<file path="config.mk">
export PLATFORM = asap7
export DESIGN_NAME = uart_rx_frontend
export DESIGN_NICKNAME = d
export VERILOG_FILES = /design/src/rtl/uart_pkg.sv /design/src/rtl/uart_baud_tick.sv /design/src/rtl/uart_rx_frontend.sv
export SDC_FILE = /design/constraint.sdc
export NUM_CORES = 1
export LEC_CHECK = 0
export BUFFER_PORTS_ARGS = -buffer_cell BUFx2_ASAP7_75t_R
export CAP_MARGIN = 20
export CORE_ASPECT_RATIO = 1.2
export CORE_MARGIN = 1.5
export CORE_UTILIZATION = 45
export CORNER = TC
export DETAILED_ROUTE_END_ITERATION = 16
export PLACE_DENSITY_LB_ADDON = 0.2
export SLEW_MARGIN = 15
export SYNTH_ARGS = -nofsm -noshare
export SYNTH_HDL_FRONTEND = slang
export SYNTH_HIERARCHICAL = 1
export SYNTH_MINIMUM_KEEP_SIZE = 0
export SYNTH_SLANG_ARGS = --single-unit
</file>
<file path="constraint.sdc">
# times in ps, capacitances in fF
create_clock -name CLOCK_50 -period 414 [get_ports CLOCK_50]
set_input_delay 103.5 -clock CLOCK_50 [delete_from_list [all_inputs] [get_ports CLOCK_50]]
set_output_delay 103.5 -clock CLOCK_50 [all_outputs]
set_load 1 [all_outputs]
</file>
<file path="src/rtl/uart_pkg.sv">
// rtl/uart_pkg.sv - shared UART types, defaults and baud divider helper
package uart_pkg;

  typedef enum logic [1:0] {IDLE, START, DATA, STOP} rx_state_t;

  localparam int DEFAULT_BAUD       = 115200;
  localparam int DEFAULT_OVERSAMPLE = 16;

  // Rounded clocks-per-sample-tick divider.
  function automatic int uart_div(input int clk_hz, input int baud, input int oversample);
    int step;
    step = baud * oversample;
    return (clk_hz + step / 2) / step;
  endfunction

endpackage

</file>
<file path="src/rtl/uart_baud_tick.sv">
// rtl/uart_baud_tick.sv - free-running divider emitting a one-cycle oversample tick
module uart_baud_tick #(
  parameter int DIV = 27
) (
  input  logic CLOCK_50,
  input  logic reset_n,
  output logic tick
);

  localparam int CW = (DIV > 1) ? $clog2(DIV) : 1;
  localparam logic [CW-1:0] LAST = CW'(DIV - 1);

  logic [CW-1:0] cnt;

  always_ff @(posedge CLOCK_50 or negedge reset_n) begin
    if (!reset_n) begin
      cnt <= '0;
    end else if (cnt == LAST) begin
      cnt <= '0;
    end else begin
      cnt <= cnt + 1'b1;
    end
  end

  assign tick = (cnt == LAST);

endmodule

</file>
<file path="src/rtl/uart_rx_frontend.sv">
// rtl/uart_rx_frontend.sv - oversampling 8N1 UART receiver with valid/ready output and sticky errors
module uart_rx_frontend
  import uart_pkg::*;
#(
  parameter int CLK_HZ     = 50_000_000,
  parameter int BAUD       = DEFAULT_BAUD,
  parameter int OVERSAMPLE = DEFAULT_OVERSAMPLE,
  parameter int DATA_BITS  = 8
) (
  input  logic                 CLOCK_50,
  input  logic                 reset_n,
  input  logic                 rxd,
  output logic [DATA_BITS-1:0] rx_data,
  output logic                 rx_valid,
  input  logic                 rx_ready,
  output logic                 frame_err,
  output logic                 overrun_err,
  input  logic                 err_clear,
  output logic                 busy
);

  localparam int DIV = uart_div(CLK_HZ, BAUD, OVERSAMPLE);
  localparam int SW  = $clog2(OVERSAMPLE);
  localparam int BW  = $clog2(DATA_BITS);
  localparam logic [SW-1:0] HALF_S = SW'(OVERSAMPLE / 2 - 1);
  localparam logic [SW-1:0] LAST_S = SW'(OVERSAMPLE - 1);
  localparam logic [BW-1:0] LAST_B = BW'(DATA_BITS - 1);

  logic                 tick;
  logic                 sync1, sync2;
  logic [1:0]           hist;
  logic                 line_now, line_q;
  logic [1:0]           fill;
  logic                 armed;
  rx_state_t            state, state_n;
  logic [SW-1:0]        scnt;
  logic [BW-1:0]        bcnt;
  logic [DATA_BITS-1:0] shreg;
  logic                 brk;
  logic                 scnt_clr, scnt_inc, shift_en, bcnt_clr, bcnt_inc;
  logic                 load, ferr_set, brk_set, brk_clr;
  logic                 xfer, ovr_set;

  uart_baud_tick #(.DIV(DIV)) u_tick (
    .CLOCK_50 (CLOCK_50),
    .reset_n  (reset_n),
    .tick     (tick)
  );

  // Majority of the two previous samples and the current synchronized one.
  assign line_now = (hist[1] & hist[0]) | (hist[1] & sync2) | (hist[0] & sync2);

  always_ff @(posedge CLOCK_50 or negedge reset_n) begin
    if (!reset_n) begin
      sync1  <= 1'b1;
      sync2  <= 1'b1;
      hist   <= 2'b11;
      line_q <= 1'b1;
      fill   <= 2'd0;
      armed  <= 1'b0;
    end else begin
      sync1 <= rxd;
      sync2 <= sync1;
      if (tick) begin
        hist   <= {hist[0], sync2};
        line_q <= line_now;
        if (fill != 2'd3) fill <= fill + 2'd1;
        // Only accept start edges once real idle has been seen after reset.
        if (fill == 2'd3 && line_now) armed <= 1'b1;
      end
    end
  end

  always_comb begin
    state_n  = state;
    scnt_clr = 1'b0;
    scnt_inc = 1'b0;
    shift_en = 1'b0;
    bcnt_clr = 1'b0;
    bcnt_inc = 1'b0;
    load     = 1'b0;
    ferr_set = 1'b0;
    brk_set  = 1'b0;
    brk_clr  = 1'b0;
    if (tick) begin
      case (state)
        IDLE: begin
          if (armed && line_q && !line_now) begin
            state_n  = START;
            scnt_clr = 1'b1;
          end
        end
        START: begin
          if (scnt == HALF_S) begin
            scnt_clr = 1'b1;
            if (!line_now) begin
              state_n  = DATA;
              bcnt_clr = 1'b1;
            end else begin
              state_n = IDLE;
            end
          end else begin
            scnt_inc = 1'b1;
          end
        end
        DATA: begin
          if (scnt == LAST_S) begin
            scnt_clr = 1'b1;
            shift_en = 1'b1;
            if (bcnt == LAST_B) begin
              state_n  = STOP;
              bcnt_clr = 1'b1;
            end else begin
              bcnt_inc = 1'b1;
            end
          end else begin
            scnt_inc = 1'b1;
          end
        end
        STOP: begin
          if (brk) begin
            if (line_now) begin
              state_n = IDLE;
              brk_clr = 1'b1;
            end
          end else if (scnt == LAST_S) begin
            scnt_clr = 1'b1;
            if (line_now) begin
              load    = 1'b1;
              state_n = IDLE;
            end else begin
              ferr_set = 1'b1;
              brk_set  = 1'b1;
            end
          end else begin
            scnt_inc = 1'b1;
          end
        end
        default: state_n = IDLE;
      endcase
    end
  end

  assign xfer    = rx_valid && rx_ready;
  assign ovr_set = load && rx_valid && !xfer;
  assign busy    = (state != IDLE);

  always_ff @(posedge CLOCK_50 or negedge reset_n) begin
    if (!reset_n) begin
      state       <= IDLE;
      scnt        <= '0;
      bcnt        <= '0;
      shreg       <= '0;
      brk         <= 1'b0;
      rx_data     <= '0;
      rx_valid    <= 1'b0;
      frame_err   <= 1'b0;
      overrun_err <= 1'b0;
    end else begin
      state <= state_n;
      if (scnt_clr)      scnt <= '0;
      else if (scnt_inc) scnt <= scnt + 1'b1;
      if (bcnt_clr)      bcnt <= '0;
      else if (bcnt_inc) bcnt <= bcnt + 1'b1;
      if (shift_en) shreg <= {line_now, shreg[DATA_BITS-1:1]};
      if (brk_set)      brk <= 1'b1;
      else if (brk_clr) brk <= 1'b0;
      if (load && (!rx_valid || xfer)) begin
        rx_data  <= shreg;
        rx_valid <= 1'b1;
      end else if (xfer) begin
        rx_valid <= 1'b0;
      end
      if (ferr_set)       frame_err <= 1'b1;
      else if (err_clear) frame_err <= 1'b0;
      if (ovr_set)        overrun_err <= 1'b1;
      else if (err_clear) overrun_err <= 1'b0;
    end
  end

endmodule

</file>
==> results of run 1 <==
synth_stat cells, types with 3 or more instances:
master and n:
AND2x2 20, AND3x1 8, AO21x1 7, AOI21x1 17, BUFx2 3, DFFASRHQNx1 42, INVx1 27, NAND2x1 15
NOR2x1 9, OA211x2 4, OA21x2 12, OR2x2 6, OR3x1 3, OR4x1 3, XNOR2x2 3
metrics by stage:
step | total power, W | cell area, um2
after floorplan | 0.0000840 | 32.5
after global placement | 0.0000875 | 35.1
after detailed placement | 0.0000875 | 35.1
after CTS | 0.000159 | 35.9
after global routing | 0.000163 | 35.9
final | 0.000157 | 35.9
layout make-up:
type                       count  area (um2)
multi-input combinational    124        12.7
clock inverter                 1      0.0729
fill                         392        30.9
inverter                      29        1.30
sequential                    42        15.9
clock buffer                   7       0.773
timing repair buffer          19        1.43
tie                           42        1.84
tap                           66        1.92
critical path: cells and delay by family, from the launching register on:
family	cells	cell delay [ps]
compound gates	1	12
simple gates	5	190
flops	1	80
buf+inv	2	40
metal layers:
layer,up-vias,part of all wire,global-route usage
M1,744,-,-
M2,1062,0.41,0.108
M3,47,0.53,0.100
M4,11,0.044,0.0147
M5,0,0.019,0.0131
M6,0,0,0
M7,-,0,0
flip-flops by register name, summed over array words and instances (netlist names):
name         flops
armed            1
bcnt             3
brk              1
fill             2
frame_err        1
hist             2
line_q           1
overrun_err      1
rx_data          8
rx_valid         1
scnt             4
shreg            8
state            2
sync1            1
sync2            1
u_tick/cnt       5
worst paths after layout:
kind / endpoint / from / slack, ps / cells past startpoint
setup / recovery: rx_data[1]$_DFFE_PN0P_ / u_tick/cnt[2]$_DFF_PN0_ / 73 / 8
hold / removal: sync2$_DFF_PN1_ / sync1$_DFF_PN1_ / 41 / 1
setup reg to reg: rx_data[1]$_DFFE_PN0P_ / u_tick/cnt[2]$_DFF_PN0_ / 73 / 8
hold reg to reg: sync2$_DFF_PN1_ / sync1$_DFF_PN1_ / 41 / 1
max in group asynchronous: u_tick/cnt[1]$_DFF_PN0_ / reset_n / 271 / 2
min in group asynchronous: state[0]$_DFFE_PN0P_ / reset_n / 51 / 1
logic make-up after synthesis:
kind of cell,count (synthesis),synth area share
other,2,0.00284
AOI/OAI and AO/OA,50,0.185
xor gates and xnor gates,3,0.0156
and+or+nand+nor,70,0.207
adders and majority gates,1,0.00426
DFF,42,0.517
buffers and inverters,37,0.0682
power groups by stage:
stage	sequential (W)	combinational [W]	clock, W
finish	0.0000774	0.00000722	0.0000725
detailed placement	0.0000804	0.00000714	0
floorplan	0.0000804	0.00000359	0
global route	0.0000773	0.00000788	0.0000779
CTS	0.0000774	0.00000715	0.0000740
global placement	0.0000804	0.00000710	0
==> results.json, run 1 <==
{
  "stdcell_count": 330,
  "slowest_delay_ps": 80,
  "post_drt_wl_per_cell_um": 1.43,
  "layout-drive-gt1-share": 0.299,
  "ctsHoldBuffers": 0,
  "wl_m4_um": 21,
  "cts-resized-gates": 0,
  "drt_first_pass_iters": 2,
  "h-tree-depth": 2,
  "drtIter0Drc": 37,
  "clock_sinks": 42,
  "path_cells": "INVx2 > OR3x1 > NOR2x1 > INVx2 > OR5x1 > OR3x2 > AND2x2 > AOI21x1",
  "setup_tns_ps": 0,
  "io_pins": 17,
  "yosysWarnings": 33,
  "fmax_mhz": 2930,
  "die_h_um": 12.1,
  "syn_inst": 205,
  "cap_viol_max_count": 0,
  "finalSetupViolations": 0,
  "clock_path_buffers": 2,
  "clkPwrFrac": 0.461,
  "critPathSlowestCell": "DFFASRHQNx1",
  "postCtsSetupBuffers": 0,
  "final_util": 0.537,
  "ant_nets": 0,
  "cellInternalPower_w": 0.000112,
  "maxSlewHeadroom": 0.681,
  "post-route-min-period_ps": 341,
  "core_area_um2": 66.9,
  "synthesis.area_um2": 30.8,
  "leakage_nw": 27.6,
  "wl_m2_um": 192,
  "initial_utilization": 0.460,
  "crit_required_ps": 450,
  "synth_seq_area_share": 0.517,
  "path_class": "reg -> reg",
  "cp.arrival_ps": 378,
  "power.share.sequential": 0.493,
  "portBuffers": 16,
  "netlist_top_cells_area": "DFFASRHQNx1, AOI21x1, AND2x2",
  "pwr-share-comb": 0.046,
  "diodes": 0,
  "area_delta_synth_final_pct": 16.7,
  "status": "finished clean",
  "rsz0062_at_grt": "no",
  "synthArstFlopShare": 1.00,
  "period_share": 0.825,
  "row_count": 33,
  "crit_top_cell": "INVx2",
  "start_kind": "register",
  "p_sw_w": 0.0000454,
  "dp.cells": 322,
  "grt_usage": 0.0486,
  "fin_nets": 268,
  "slew_viol_final": 0,
  "dr_wl_m3_um": 249,
  "dieArea_um2": 127,
  "avgSynthCellArea_um2": 0.150,
  "grt_pass1_vias": 1822,
  "grt_max_degree": 24,
  "totalWireLength_um": 472,
  "powerDensity_mw_per_mm2": 4370,
  "end_kind": "register",
  "cp_max_fo": 10,
  "tritoncts": "built",
  "ys_types": 33,
  "grt_overflow": 0,
  "layout_setup_ws_ps": 72.6,
  "cts-root-buf": "BUFx2",
  "synth_top_area_frac": 0.517,
  "worst_slew_pin_slew_ps": 102,
  "mostFrequentLayoutCells": "DFFASRHQNx1, TIEHIx1, INVx1",
  "ir_drop_mv": 1.66,
  "post-place-ws_ps": 72.0,
  "hold_viol": 0,
  "synth_seq_cells": 42,
  "dieWidth_um": 10.6,
  "finClkSkew_ps": 5.56,
  "synth_top_cell_by_area": "DFFASRHQNx1",
  "path_clk_slew_ps": 36,
  "gp_congestion": 0.521,
  "synthFlopType": "DFFASRHQNx1",
  "post_drt_via_cell_ratio": 5.65,
  "grt_pass1_wl_um": 825,
  "whs_ps": 41.2,
  "power_switching_share": 0.289,
  "vias": 1864,
  "drc_errors": 0,
  "hold_class": "reg -> reg",
  "cts_inserted_buffers": 5,
  "clkLatencyLatePin_ps": 54,
  "hpwl_um": 367
}
No activity file was read; power rests on OpenSTA's default activity.
==> inputs of run 2 (changes only) <==
- ABC_AREA: not set -> 1
- clock period: 414 -> 336 ps (I/O delays scaled with it)
==> run 2 against run 1 <==
Against the previous run:
- sequential power rose by 23%
- clock power fell by 4.7%
- largest power group unchanged
- critical path depth fell by 5
- critical endpoint is now busy
- combinational power rose by 95%
==> results.json, run 2 <==
{
  "area_delta_synth_final_pct": 15.9,
  "drt_first_pass_iters": 2,
  "clock_path_buffers": 2,
  "slowest_delay_ps": 94,
  "yosysWarnings": 33,
  "maxSlewHeadroom": 0.599,
  "fin_nets": 305,
  "yosys-top-cells-count": "DFFASRHQNx1, NAND2x1, INVx1",
  "clkLatencyLatePin_ps": 54,
  "start_kind": "register",
  "cts-resized-gates": 0,
  "die_h_um": 12.5,
  "row_count": 34,
  "clock_sinks": 42,
  "synth_seq_area_share": 0.466,
  "wl_m4_um": 25,
  "tritoncts": "built",
  "synthArstFlopShare": 1.00,
  "post_drt_via_cell_ratio": 5.34,
  "finalSetupViolations": 0,
  "hold_viol": 0,
  "path_cells": "AND2x2 > INVx1 > BUFx2",
  "dieArea_um2": 137,
  "dieWidth_um": 11.0,
  "path_class": "reg -> out",
  "fmax_mhz": 3280,
  "hold_class": "in -> reg",
  "post-route-min-period_ps": 305,
  "end_kind": "primary output",
  "grt_max_degree": 29,
  "synth_top_area_frac": 0.466,
  "whs_ps": 22.4,
  "synthesis.area_um2": 34.2,
  "cp_max_fo": 5,
  "synth_seq_cells": 42,
  "ir_drop_mv": 1.61,
  "cp.arrival_ps": 221,
  "path_clk_slew_ps": 39,
  "cts_inserted_buffers": 5,
  "grt_pass1_wl_um": 889,
  "grt_pass1_vias": 1986,
  "avgSynthCellArea_um2": 0.144,
  "drc_errors": 0,
  "core_area_um2": 72.9,
  "syn_inst": 237,
  "dr_wl_m3_um": 255,
  "layout_setup_ws_ps": 31.1,
  "post_drt_wl_per_cell_um": 1.34,
  "period_share": 0.907,
  "grt_usage": 0.0482,
  "drtIter0Drc": 26,
  "gp_congestion": 0.540,
  "slew_viol_final": 0,
  "rsz0062_at_grt": "no",
  "postCtsSetupBuffers": 0,
  "powerDensity_mw_per_mm2": 4510,
  "wl_m2_um": 205,
  "portBuffers": 16,
  "cap_viol_max_count": 0,
  "setup_tns_ps": 0,
  "netlist_top_cells_area": "DFFASRHQNx1, NAND2x1, NOR2x1",
  "critPathSlowestCell": "DFFASRHQNx1",
  "post-place-ws_ps": 44.7,
  "synthFlopType": "DFFASRHQNx1",
  "diodes": 0,
  "synth_top_cell_by_area": "DFFASRHQNx1",
  "worst_slew_pin_slew_ps": 128,
  "initial_utilization": 0.469,
  "cts-root-buf": "BUFx2",
  "totalWireLength_um": 495,
  "vias": 1972,
  "synth_most_common_cell": "DFFASRHQNx1",
  "mostFrequentLayoutCells": "DFFASRHQNx1, TIEHIx1, NAND2x1",
  "ctsHoldBuffers": 0,
  "finClkSkew_ps": 5.30,
  "h-tree-depth": 2,
  "ys_types": 30,
  "leakage_nw": 27.9,
  "layout-drive-gt1-share": 0.209,
  "hpwl_um": 391,
  "grt_overflow": 0,
  "reg_top3": "rx_data x8, shreg x8, u_tick/cnt x5",
  "ant_nets": 0,
  "io_pins": 17,
  "crit_required_ps": 252,
  "status": "finished clean"
}
run 2: cell count changes after synthesis, moves of 8 or more:
cell / delta
NAND2x1: +23
AND2x2: -17
NOR2x1: +14
OAI21x1: +14
NOR2x2: +9
OA21x2: -9
AND3x1: -8
run 2: per-stage QoR:
stage / std cells / area, um2 / total power, W / utilization
finish: 369 / 39.6 / 0.000179 / 0.543
CTS: 369 / 39.6 / 0.000181 / 0.543
detailed placement: 361 / 39.0 / 0.000113 / 0.535
global route: 369 / 39.6 / 0.000187 / 0.543
global placement: 361 / 39.0 / 0.000113 / 0.535
floorplan: 277 / 35.9 / 0.000107 / -
run 2: power breakdown:
| group | internal, W | leakage (nW) | total (W) | switching (W) |
|---|---|---|---|---|
| logic | 0.00000386 | 20.7 | 0.0000141 | 0.0000102 |
| clock network | 0.0000208 | 0.588 | 0.0000691 | 0.0000483 |
| registers | 0.0000945 | 6.61 | 0.0000954 | 0.000000864 |
run 2: final cells by class:
class	instances	area [um2]
Fill cell	388	33.3
Multi-Input combinational cell	151	16.0
Sequential cell	42	15.9
Tap cell	68	1.98
Inverter	39	1.87
Tie cell	42	1.84
Timing Repair Buffer	19	1.43
Clock buffer	6	0.437
Clock inverter	2	0.160
run 2: kinds of logic after synthesis:
group / count (synthesis) / synth area share
and+or+nand+nor: 101 / 0.302
xor gates and xnor gates: 5 / 0.0239
other: 2 / 0.00256
DFF: 42 / 0.466
buffers and inverters: 42 / 0.0644
AOI/OAI and AO/OA: 45 / 0.142
run 2: per-layer routing:
layer,vias up,GRT usage,share of wire
M6,0,0,0
M2,1086,0.108,0.41
M7,-,0,0
M4,12,0.0156,0.051
M5,0,0.0132,0.018
M3,59,0.0977,0.52
M1,815,-,-
run 2: path summary, 6_finish.rpt:
check                                  endpoint  slack [ps]  cells after the start                    start
hold reg to reg                 sync2$_DFF_PN1_          45                      1          sync1$_DFF_PN1_
hold / removal                  sync1$_DFF_PN1_          22                      1                      rxd
setup reg to reg            bcnt[1]$_DFFE_PN0P_          41                      8  u_tick/cnt[1]$_DFF_PN0_
min in group asynchronous   scnt[0]$_DFFE_PN0P_          44                      1                  reset_n
max in group asynchronous  shreg[2]$_DFFE_PN0P_         203                      2                  reset_n
setup / recovery                           busy          31                      3     state[0]$_DFFE_PN0P_
run 2: worst max-delay path: cells and delay by family (launching register included):
family,cells,cell delay [ps]
buf+inv,2,30
flops,1,94
simple gates,1,41
==> inputs of run 3 (changes only) <==
- ABC_AREA: 1 -> not set
==> run 3 against run 2 <==
Against the previous run:
- sequential power hardly changed
- die area is 7.4% lower
- register-to-register slack worse by 22 ps
- first-iteration DRC count is 31% higher
- worst hold slack better by 0.43 ps
- flip-flop and latch count stayed put
- global-route usage hardly changed
- total power is 8.8% higher
- sequential share of layout area is 3.1 points higher
- fmax is 4.0% lower
- combinational power is 37% lower
==> results.json, run 3 (same netlist as run 1, synthesis figures left out) <==
{
  "slowest_delay_ps": 69,
  "fin_nets": 277,
  "ctsHoldBuffers": 0,
  "path_cells": "INVx2 > OR3x1 > NOR2x1 > INVx4 > OR5x1 > OR3x2 > AND2x2 > AOI21x1",
  "grt_pass1_wl_um": 820,
  "cts-resized-gates": 0,
  "hpwl_um": 351,
  "portBuffers": 16,
  "dieArea_um2": 127,
  "drt_first_pass_iters": 4,
  "reg_top3": "rx_data x8, shreg x8, u_tick/cnt x5",
  "path_clk_slew_ps": 38,
  "wl_m2_um": 192,
  "dieWidth_um": 10.6,
  "io_pins": 17,
  "finClkSkew_ps": 5.39,
  "critPathSlowestCell": "DFFASRHQNx1",
  "dr_wl_m3_um": 235,
  "grt_pass1_vias": 1843,
  "initial_utilization": 0.460,
  "worst_slew_pin_slew_ps": 142,
  "rr_startpoint": "u_tick/cnt[2]$_DFF_PN0_",
  "holdPathEnd": "sync1$_DFF_PN1_",
  "cap_viol_max_count": 0,
  "row_count": 33,
  "cp.arrival_ps": 355,
  "drtIter0Drc": 34,
  "postCtsSetupBuffers": 0,
  "hold_start": "rxd",
  "h-tree-depth": 2,
  "post-route-min-period_ps": 317,
  "grt_usage": 0.0483,
  "grt_overflow": 0,
  "ir_drop_mv": 1.65,
  "finalSetupViolations": 0,
  "hold_class": "in -> reg",
  "die_h_um": 12.1,
  "gp_congestion": 0.522,
  "ff2ff_setup_slack_ps": 19,
  "clock_path_buffers": 2,
  "cp_max_fo": 8,
  "path_class": "reg -> reg",
  "powerDensity_mw_per_mm2": 5290,
  "post_drt_wl_per_cell_um": 1.37,
  "start_kind": "register",
  "r2r_end": "rx_data[4]$_DFFE_PN0P_",
  "cts_inserted_buffers": 5,
  "end_kind": "register",
  "ant_nets": 0,
  "clock_sinks": 42,
  "grt_max_degree": 31,
  "vias": 1917,
  "post_drt_via_cell_ratio": 5.65,
  "maxSlewHeadroom": 0.558,
  "layout-drive-gt1-share": 0.322,
  "crit_start": "u_tick/cnt[2]$_DFF_PN0_",
  "rsz0062_at_grt": "no",
  "drc_errors": 0,
  "leakage_nw": 29.5,
  "core_area_um2": 66.9,
  "slew_viol_final": 0,
  "area_delta_synth_final_pct": 19.4,
  "mostFrequentLayoutCells": "DFFASRHQNx1, TIEHIx1, INVx1",
  "fmax_mhz": 3150,
  "period_share": 0.945,
  "rr_worst_depth": 8,
  "final_util": 0.550,
  "clkLatencyLatePin_ps": 54,
  "diodes": 0,
  "status": "finished clean",
  "wl_m4_um": 25,
  "cts-root-buf": "BUFx2",
  "totalWireLength_um": 465,
  "hold_viol": 0,
  "holdPathStages": 1,
  "setup_tns_ps": 0,
  "crit_required_ps": 374,
  "tritoncts": "built"
}
==> run 3: cell count changes in the layout (fill, tap and decap cells not counted), sizes merged, moves of 8 or more <==
cell,change
NOR2,-23
BUF,+10
INV,-11
NAND2,-29
OA21,+9
AND2,+14
AND3,+8
OAI21,-14
==> run 3: per-layer routing <==
| layer | GRT usage | part of all wire | vias up |
|---|---|---|---|
| M6 | 0 | 0 | 0 |
| M2 | 0.106 | 0.41 | 1064 |
| M3 | 0.0990 | 0.51 | 81 |
| M7 | 0 | 0 | - |
| M5 | 0.0144 | 0.024 | 0 |
| M1 | - | - | 762 |
| M4 | 0.0150 | 0.054 | 10 |
==> run 3: area by class of cell <==
cell class / count / area, um2
tie cells: 42 / 1.84
flip-flops and latches: 42 / 15.9
multi-input cells: 124 / 12.7
clock buffers: 7 / 0.773
inverters: 29 / 1.33
well taps: 66 / 1.92
fillers: 376 / 30.1
clock inverters: 1 / 0.0729
repair buffers: 28 / 2.22
==> run 3: power breakdown <==
part,internal [W],switching [W],leakage [nW]
combinational,0.00000133,0.00000753,21.7
clock,0.0000413,0.0000488,1.03
sequential,0.0000950,0.000000344,6.82
total,0.000138,0.0000566,29.5
==> run 3: worst max path at each step <==
| stage | to | slack (ps) |
|---|---|---|
| after floorplan | rx_data[7]$_DFFE_PN0P_ | 2 |
| after global placement | rx_data[4]$_DFFE_PN0P_ | 22 |
| after detailed placement | rx_data[4]$_DFFE_PN0P_ | 18 |
| after CTS | rx_data[4]$_DFFE_PN0P_ | 17 |
| after global routing | rx_data[7]$_DFFE_PN0P_ | 7 |
| final | rx_data[4]$_DFFE_PN0P_ | 19 |
==> run 3: through the flow <==
| step | hold slack [ps] | worst slack [ps] | area (um2) | cells | power [W] |
|---|---|---|---|---|---|
| final | 22.9 | 18.5 | 36.8 | 339 | 0.000194 |
| after global routing | 17.5 | 7.50 | 36.8 | 339 | 0.000201 |
| after CTS | 21.9 | 16.6 | 36.8 | 339 | 0.000195 |
| after detailed placement | 48.9 | 18.1 | 35.9 | 331 | 0.000108 |
| after global placement | 48.2 | 21.6 | 35.9 | 331 | 0.000108 |
| after floorplan | 46.6 | 1.84 | 32.6 | 245 | 0.000103 |
==> run 3: critical path: cells and delay by family, from the launching register on <==
kind / cells / cell delay, ps
AND/OR/NAND/NOR: 5 / 190
flip-flops: 1 / 69
buffers and inverters: 2 / 28
AO/OA/AOI/OAI: 1 / 11
